**src/rtl/fpu_wb_buffer.sv**
```systemverilog
// Writeback FIFO between the FPU and the register file, with sticky fflags accumulation.
// Define FPU_WB_BYPASS_EN to let a result reach writeback in the same cycle when the FIFO is empty.
module fpu_wb_buffer #(
  parameter int unsigned DEPTH = 4
) (
  input  logic                     clk_i,
  input  logic                     rst_ni,
  input  logic [63:0]              fpu_result_i,
  input  logic [4:0]               fpu_status_i,
  input  logic                     fpu_tag_i,
  input  logic                     fpu_valid_i,
  output logic                     fpu_ready_o,
  input  logic                     flush_i,
  output logic [63:0]              wb_result_o,
  output logic [4:0]               wb_status_o,
  output logic                     wb_tag_o,
  output logic                     wb_valid_o,
  input  logic                     wb_ready_i,
  output logic [4:0]               fflags_o,
  input  logic                     fflags_clr_i,
  output logic [$clog2(DEPTH):0]   count_o
);

  localparam int unsigned AW = $clog2(DEPTH);
  localparam int unsigned CW = AW + 1;

  typedef struct packed {
    logic [63:0] result;
    logic [4:0]  status;
    logic        tag;
  } entry_t;

  entry_t          mem_q [DEPTH];
  logic [AW-1:0]   wr_ptr_q, rd_ptr_q;
  logic [CW-1:0]   count_q;
  logic [4:0]      fflags_q;

  entry_t          in_entry, head_entry, out_entry;
  logic            empty, full;
  logic            bypass, push, pop;
  logic [4:0]      retired_status;

  assign in_entry   = '{result: fpu_result_i, status: fpu_status_i, tag: fpu_tag_i};
  assign head_entry = mem_q[rd_ptr_q];
  assign empty      = (count_q == '0);
  assign full       = (count_q == CW'(DEPTH));

  // Ready depends only on the registered occupancy, so the FPU never sees wb_ready_i.
  assign fpu_ready_o = !full;

`ifdef FPU_WB_BYPASS_EN
  // rst_ni gates the bypass so wb_valid_o holds its reset value while reset is asserted.
  assign bypass = rst_ni && empty && fpu_valid_i && wb_ready_i && !flush_i;
`else
  assign bypass = 1'b0;
`endif

  assign push = fpu_valid_i && fpu_ready_o && !flush_i && !bypass;
  assign pop  = !empty && wb_ready_i && !flush_i;

  // NOTE: every signal driven from always_comb gets a default first, otherwise a latch is inferred.
  always_comb begin
    out_entry      = head_entry;
    retired_status = '0;
    if (bypass) begin
      out_entry      = in_entry;
      retired_status = fpu_status_i;
    end else if (pop) begin
      retired_status = head_entry.status;
    end
  end

  assign wb_result_o = out_entry.result;
  assign wb_status_o = out_entry.status;
  assign wb_tag_o    = out_entry.tag;
  assign wb_valid_o  = !empty || bypass;
  assign fflags_o    = fflags_q;
  assign count_o     = count_q;

  // NOTE: state registers use non-blocking assignments so all flops sample the pre-edge values.
  always_ff @(posedge clk_i or negedge rst_ni) begin
    if (!rst_ni) begin
      wr_ptr_q <= '0;
      rd_ptr_q <= '0;
      count_q  <= '0;
    end else if (flush_i) begin
      wr_ptr_q <= '0;
      rd_ptr_q <= '0;
      count_q  <= '0;
    end else begin
      if (push) wr_ptr_q <= wr_ptr_q + AW'(1);
      if (pop)  rd_ptr_q <= rd_ptr_q + AW'(1);
      if (push && !pop)      count_q <= count_q + CW'(1);
      else if (pop && !push) count_q <= count_q - CW'(1);
    end
  end

  // Clear takes priority over the old value but not over the status retiring this cycle.
  always_ff @(posedge clk_i or negedge rst_ni) begin
    if (!rst_ni) begin
      fflags_q <= '0;
    end else if (fflags_clr_i) begin
      fflags_q <= retired_status;
    end else begin
      fflags_q <= fflags_q | retired_status;
    end
  end

  // NOTE: payload storage is deliberately not reset; valid state lives in count/pointers only.
  always_ff @(posedge clk_i) begin
    if (push) mem_q[wr_ptr_q] <= in_entry;
  end

  a_count_bound: assert property (@(posedge clk_i) disable iff (!rst_ni) count_q <= CW'(DEPTH));
  a_no_push_full: assert property (@(posedge clk_i) disable iff (!rst_ni) !(push && full));
  a_no_pop_empty: assert property (@(posedge clk_i) disable iff (!rst_ni) !(pop && empty));

endmodule
```
**config.mk**
```make
export PLATFORM = ihp-sg13g2
export DESIGN_NAME = fpu_wb_buffer
export DESIGN_NICKNAME = d
export VERILOG_FILES = /design/src/rtl/fpu_wb_buffer.sv
export SDC_FILE = /design/constraint.sdc
export NUM_CORES = 1
export LEC_CHECK = 0
export ABC_AREA = 0
export BUFFER_PORTS_ARGS = -buffer_cell sg13g2_buf_4
export CORE_MARGIN = 20
export CORE_UTILIZATION = 55
export CTS_CLUSTER_DIAMETER = 120
export DETAILED_ROUTE_END_ITERATION = 10
export PLACE_DENSITY = 0.78
export REMOVE_ABC_BUFFERS = 1
export SLEW_MARGIN = 40
export SYNTH_ARGS = -nofsm -noshare
export SYNTH_HDL_FRONTEND = slang
export SYNTH_SLANG_ARGS = --single-unit
```
**constraint.sdc**
```tcl
create_clock -name clk_i -period 1.2 [get_ports clk_i]
set_input_delay 0.06 -clock clk_i [delete_from_list [all_inputs] [get_ports clk_i]]
set_output_delay 0.06 -clock clk_i [all_outputs]
set_load 0.005 [all_outputs]
```
==> flow_summary.yaml, run 1 <==
sta:
  rsz0062_at_grt: "true"
  setup_viol: 0
  fin_tns_setup_ns: 0
  slew_headroom_pct: 92.4
  period_share_pct: 98.0
  drv_fanout: 0
  slew_viol_final: 0
  fin_crit_ns: 1.18
  finClkSkew_ns: 0.00294
  finalHoldViolations: 0
  fmax_ghz: 0.851
  worstMarginPinSlew_ns: 0.191
drt:
  ant_nets: 0
  vias: 7510
  drt_first_pass_iters: 4
  drt_iter0_markers: 231
  drc: 0
  wl_um: 40300
  wl_metal3_um: 18000
  wl_metal2_um: 22200
  avgViaCountPerCell: 5.45
  wire_per_inst_um: 29.2
  metal4_length_um: 172
clock_network:
  cts.htree.levels: 3
  root_buffer: "buf_8"
  max-clock-path-buffers: 3
  insertion_delay_ns: 0.30
  cts_tree: "built"
  cts.reportedPaths.clkPinSlew_ns: 0.03
  numCtsBuffers: 46
  clkSinkCount: 292
cells_and_area:
  final_nets: 1453
  fin_util_pct: 75.2
  final_layout_size_suffix_gt1_share_pct: 21.7
  n_antenna_cell: 0
  nFillCells: 1521
  multi_input_area_sq_mm: 0.00827
  final-seq-area_sq_mm: 0.0143
  area_delta_synth_final_pct: 33.3
synthesis:
  yosys.area.top_type: "dfrbpq_1"
  netlist_top_cells_area: "dfrbpq_1, mux2_1, mux4_1, buf_16, buf_8"
  synth_cell_types: 32
  ys_seq_area_share_pct: 59.6
  avgSynthCellArea_sq_um: 31.6
  ys_warn_count: 1
  syn_area_sq_mm: 0.0240
  synth_flop_cell: "dfrbpq_1"
  yosysTopAreaCellShare_pct: 59.6
  syn_inst: 760
  ys_ff_latch: 292
worst_hold_path:
  holdPathEnd: "count_o[0]"
  hold_path_depth: 3
  hp-start: "flush_i"
  hp-class: "primary input to flip-flop"
setup_path:
  path_max_fanout: 5
  endpoint_kind: "output port"
  worstReg2RegStart: "wr_ptr_q[0]"
  cp_data_required_time_ns: 1.14
  cp.arrival_ns: 1.12
  critPathKind: "flip-flop to output port"
  rr_worst_depth: 6
  start_kind: "flip-flop"
  reg2reg_to: "mem_q[0][59]"
  r2r_slack_ns: 0.03
power:
  clock_power_share_pct: 26.8
  leakagePower_nw: 982
  max-vdd-ir-drop_v: 0.0209
  pwr-share-seq_pct: 58.4
  switchingPower_mw: 5.06
  power.density_mw_per_mm2: 953
  pwr-share-comb_pct: 14.8
  p_int_mw: 25.4
  swShare_pct: 16.6
job:
  maxCapViolCount: 0
grt:
  grt_first_pass_wirelength_um: 62700
  grt_max_degree: 9
  antenna_found_initial: 0
  grtUsageTotal_pct: 8.64
  grt-ovfl-total: 0
  grt_pass1_vias: 8684
floorplanning:
  die_area_sq_mm: 0.0619
  die_w_um: 249
  nWellTaps: 0
  start_util_pct: 56.4
  die_height_um: 249
  num_rows: 54
  io_pins: 156
  core_area_sq_mm: 0.0425
placed_design:
  finalWeightedCongestion: 0.531
  place_hpwl_um: 29700
  port_buffers: 155
run_status:
  status: "complete, no violations"
-- logic make-up (layout without fill, tap and decap cells) --
group,after synthesis,in the layout,synth area share [%]
AO/OA/AOI/OAI,16,16,0.672
XOR/XNOR,5,5,0.302
buffers and inverters,67,407,5.94
flip-flops,292,292,59.6
multiplexers,350,350,32.3
other,1,280,0.0302
AND/OR/NAND/NOR,29,29,1.16
-- Yosys cell counts, types with 2 or more instances --
| library cell | count |
|---|---|
| dfrbpq_1 | 292 |
| mux2_1 | 280 |
| mux4_1 | 70 |
| buf_8 | 19 |
| buf_16 | 15 |
| inv_1 | 10 |
| buf_4 | 8 |
| buf_1 | 7 |
| buf_2 | 7 |
| nor2_1 | 7 |
| a22oi_1 | 6 |
| o21ai_1 | 5 |
| a21oi_1 | 4 |
| and3_1 | 3 |
| nand2_1 | 3 |
| nand2b_1 | 3 |
| xor2_1 | 3 |
| nand4_1 | 2 |
| nor3_1 | 2 |
| xnor2_1 | 2 |
-- layout by cell type (no fill, tap or decap), drive strengths merged, types with 2 or more instances in the layout --
| cell | instances |
|---|---|
| dfrbpq | 292 |
| o21ai | 5 |
| a22oi | 6 |
| nor3 | 2 |
| a21oi | 4 |
| tiehi | 280 |
| nand2 | 3 |
| nand4 | 2 |
| mux2 | 280 |
| xor2 | 3 |
| dlygate4sd3 | 73 |
| xnor2 | 2 |
| inv | 12 |
| buf | 322 |
| mux4 | 70 |
| nand2b | 3 |
| and3 | 3 |
| and2 | 2 |
| nor2 | 8 |
-- metal layers --
layer	part of all wire [%]	vias to the layer above	GRT usage (%)
Metal4	0.43	0	0
Metal1	-	4106	-
Metal2	55	3367	21.3
Metal5	0	-	0
Metal3	45	37	14.0
-- area by class of cell --
cell class / count / share of cell area [%]
inverter: 11 / 0.204
timing repair buffer: 346 / 16.5
multi-input combinational: 400 / 25.8
sequential: 292 / 44.7
clock buffer: 49 / 6.34
tie: 280 / 6.35
clock inverter: 1 / 0.0340
-- per-stage QoR --
step / cells / cell area [sq um] / power [mW] / hold WS, ns / setup WS, ns
floorplan: 983 / 24700 / 20.4 / 0.113 / -2.71
global placement: 1230 / 28000 / 22.0 / 0.232 / -0.0373
detailed placement: 1231 / 28100 / 22.1 / 0.231 / -0.0537
CTS: 1364 / 31600 / 30.5 / 0.0121 / -0.0165
global route: 1379 / 32000 / 31.5 / 0.0222 / -0.0418
finish: 1379 / 32000 / 30.5 / 0.0516 / 0.0245
-- critical path, cell delays in order (launching register included) --
cell and delay (ns):
dfrbpq_2 0.21, buf_8 0.09, buf_2 0.13, mux4_1 0.29
buf_4 0.10
-- worst max-delay path by stage --
| stage | from | endpoint | slack, ns |
|---|---|---|---|
| finish | rd_ptr_q[0] | wb_status_o[0] | 0.02 |
| global route | rd_ptr_q[0] | wb_result_o[33] | -0.04 |
| CTS | rd_ptr_q[0] | wb_result_o[33] | -0.02 |
| detailed placement | wr_ptr_q[0] | mem_q[0][15] | -0.05 |
| global placement | wr_ptr_q[0] | mem_q[0][56] | -0.04 |
| floorplan | count_o[0] | mem_q[2][0] | -2.71 |
-- registers in the layout, summed over array words and instances, names as in the netlist --
name      flops
mem_q       280
fflags_o      5
wr_ptr_q      2
count_o       3
rd_ptr_q      2
-- power by group through the flow --
stage | logic [mW] | clock network (mW) | registers (mW)
after floorplan | 2.84 | 0 | 17.6
after global placement | 4.14 | 0 | 17.8
after detailed placement | 4.21 | 0 | 17.9
after CTS | 4.48 | 8.25 | 17.8
after global routing | 4.90 | 8.57 | 18.0
final | 4.52 | 8.17 | 17.8
-- timing repair --
item | in CTS | in global routing
setup buffers | 10 | 15
pin swaps | 1 | 5
hold buffers | 73 | 0
hold endpoints to repair | 292 | 0
gates cloned | 0 | 0
endpoints found under the setup margin | 113 | 217
gates resized for setup | 29 | 37
No activity file was read; power rests on OpenSTA's default activity.
==> inputs of run 2 (changes only) <==
--- a/config.mk
+++ b/config.mk
@@ -7,11 +7,9 @@
 export LEC_CHECK = 0
 export ABC_AREA = 0
 export BUFFER_PORTS_ARGS = -buffer_cell sg13g2_buf_4
-export CORE_MARGIN = 20
-export CORE_UTILIZATION = 55
+export CORE_UTILIZATION = 35
 export CTS_CLUSTER_DIAMETER = 120
 export DETAILED_ROUTE_END_ITERATION = 10
-export PLACE_DENSITY = 0.78
 export REMOVE_ABC_BUFFERS = 1
 export SLEW_MARGIN = 40
 export SYNTH_ARGS = -nofsm -noshare
==> run 2 against run 1 <==
Wire length is 3.3% higher. Sequential share of layout area is 0.19 points lower. Power is 0.33% higher. Largest power group unchanged. Final cell count is 0.73% lower. Global-route usage is 2.5 points lower. Hold slack worse by 0.0079 ns. Fmax is 0.65% lower. Critical path depth stayed put. Flip-flop and latch count stayed put. First-iteration DRC count is 14% higher. Register-to-register slack better by 0.02 ns.
==> flow_summary.yaml, run 2 (synthesis results as in run 1) <==
run_status:
  status: "complete, no violations"
cells_and_area:
  top_register: "mem_q"
  final_nets: 1443
  largest_reg_flops: 280
  fin_util_pct: 47.9
  final_layout_size_suffix_gt1_share_pct: 21.5
  area_delta_synth_final_pct: 33.9
  layout_common_cells: "dfrbpq_1, mux2_1, tiehi"
  nFillCells: 3579
  final-seq-area_sq_mm: 0.0143
  stdcell_count: 1369
  final_common_cell: "dfrbpq_1"
  multi_input_area_sq_mm: 0.00827
  n_antenna_cell: 0
setup_path:
  cp.arrival_ns: 1.12
  critPathKind: "flip-flop to output port"
  endpoint_kind: "output port"
  cp_data_required_time_ns: 1.14
  start_kind: "flip-flop"
  path_max_fanout: 7
sta:
  setup_viol: 0
  postLayoutSetupSlackWorst_ns: 0.0168
  fmax_ghz: 0.845
  finClkSkew_ns: 0.00733
  rsz0062_at_grt: "true"
  slew_headroom_pct: 90.4
  worstMarginPinSlew_ns: 0.240
  slew_viol_final: 0
  fin_crit_ns: 1.18
  drv_fanout: 0
  period_share_pct: 98.6
  fin_tns_setup_ns: 0
  finalHoldViolations: 0
clock_network:
  max-clock-path-buffers: 3
  cts.htree.levels: 3
  insertion_delay_ns: 0.31
  clkSinkCount: 292
  numCtsBuffers: 46
  cts.reportedPaths.clkPinSlew_ns: 0.03
  root_buffer: "buf_8"
  cts_tree: "built"
power:
  power.density_mw_per_mm2: 952
  leakagePower_nw: 2480
  power_mw: 30.6
  max-vdd-ir-drop_v: 0.0183
grt:
  grt_busiest_layer: "Metal2"
  antenna_found_initial: 0
  use_metal3_pct: 10.7
  use_metal2_pct: 14.3
  use_metal4_pct: 0
  grt_first_pass_wirelength_um: 63800
  grt_pass1_vias: 8624
  grtUsageTotal_pct: 6.17
  grt-ovfl-total: 0
  grt_max_degree: 9
floorplanning:
  core_area_sq_mm: 0.0671
  die_w_um: 297
  nWellTaps: 0
  io_pins: 156
  die_height_um: 297
  num_rows: 68
  die_area_sq_mm: 0.0881
  start_util_pct: 35.8
placed_design:
  port_buffers: 155
  pre_cts_slack_ns: 0.0232
  place_inst: 1233
  place_hpwl_um: 30900
  finalWeightedCongestion: 0.516
drt:
  drc: 0
  vias: 7364
  wire_per_inst_um: 30.4
  wl_um: 41600
  ant_nets: 0
  drt_iter0_markers: 264
  avgViaCountPerCell: 5.38
  drt_first_pass_iters: 4
job:
  maxCapViolCount: 0
worst_hold_path:
  hp-class: "primary input to flip-flop"
run 2: cell types whose count changed in the layout (fill, tap and decap cells not counted):
cell,delta
buf_1,-6
buf_16,+8
buf_2,-8
buf_4,+2
buf_8,-6
dfrbpq_1,+1
dfrbpq_2,-1
run 2: through the flow:
stage                     hold WS (ns)  area, sq um
final                           0.0437        32100
after global routing            0.0382        32100
after global placement           0.234        28100
after floorplan                  0.113        24700
after detailed placement         0.234        28100
after CTS                      0.00956        31700
run 2: per-layer routing:
layer,up-vias,routed length [um]
Metal5,-,0
Metal4,0,201
Metal3,21,19300
Metal2,3255,22100
Metal1,4088,-
run 2: final cells by class:
| cell class | instances | share of cell area [%] |
|---|---|---|
| flip-flops and latches | 292 | 44.5 |
| multi-input cells | 400 | 25.7 |
| repair buffers | 336 | 16.8 |
| tie cells | 280 | 6.33 |
| clock buffers | 49 | 6.31 |
| inverters | 11 | 0.203 |
| clock inverters | 1 | 0.0339 |
run 2: report_power, final:
group | internal (mW) | total (mW) | switching (mW)
combinational | 3.23 | 4.54 | 1.31
sequential | 16.8 | 17.8 | 0.922
clock | 5.38 | 8.27 | 2.88
run 2: repair_timing:
item | 4_1_cts | 5_1_grt
pin swaps | 0 | 4
endpoints found under the hold margin | 291 | 0
gates resized for setup | 43 | 41
setup endpoints to repair | 69 | 249
setup buffers | 4 | 9
hold buffers | 73 | 0
run 2: path summary, 6_finish.rpt:
path                                   start        endpoint  slack (ns)  depth (start not counted)
worst max register to register    count_o[1]     mem_q[2][5]        0.05                          8
worst max-delay path             rd_ptr_q[0]  wb_status_o[4]        0.02                          4
worst min-delay path            fflags_clr_i     fflags_o[4]        0.04                          4
min in group asynchronous             rst_ni     fflags_o[2]        0.33                          2
max in group asynchronous             rst_ni      count_o[0]        0.57                          3
worst min register to register  mem_q[0][53]    mem_q[0][53]        0.31                          1
run 2: worst max-delay path, stage by stage (launching register included):
cell      delay, ns
dfrbpq_2       0.25
buf_2          0.13
buf_16         0.09
mux4_1         0.25
buf_4          0.09
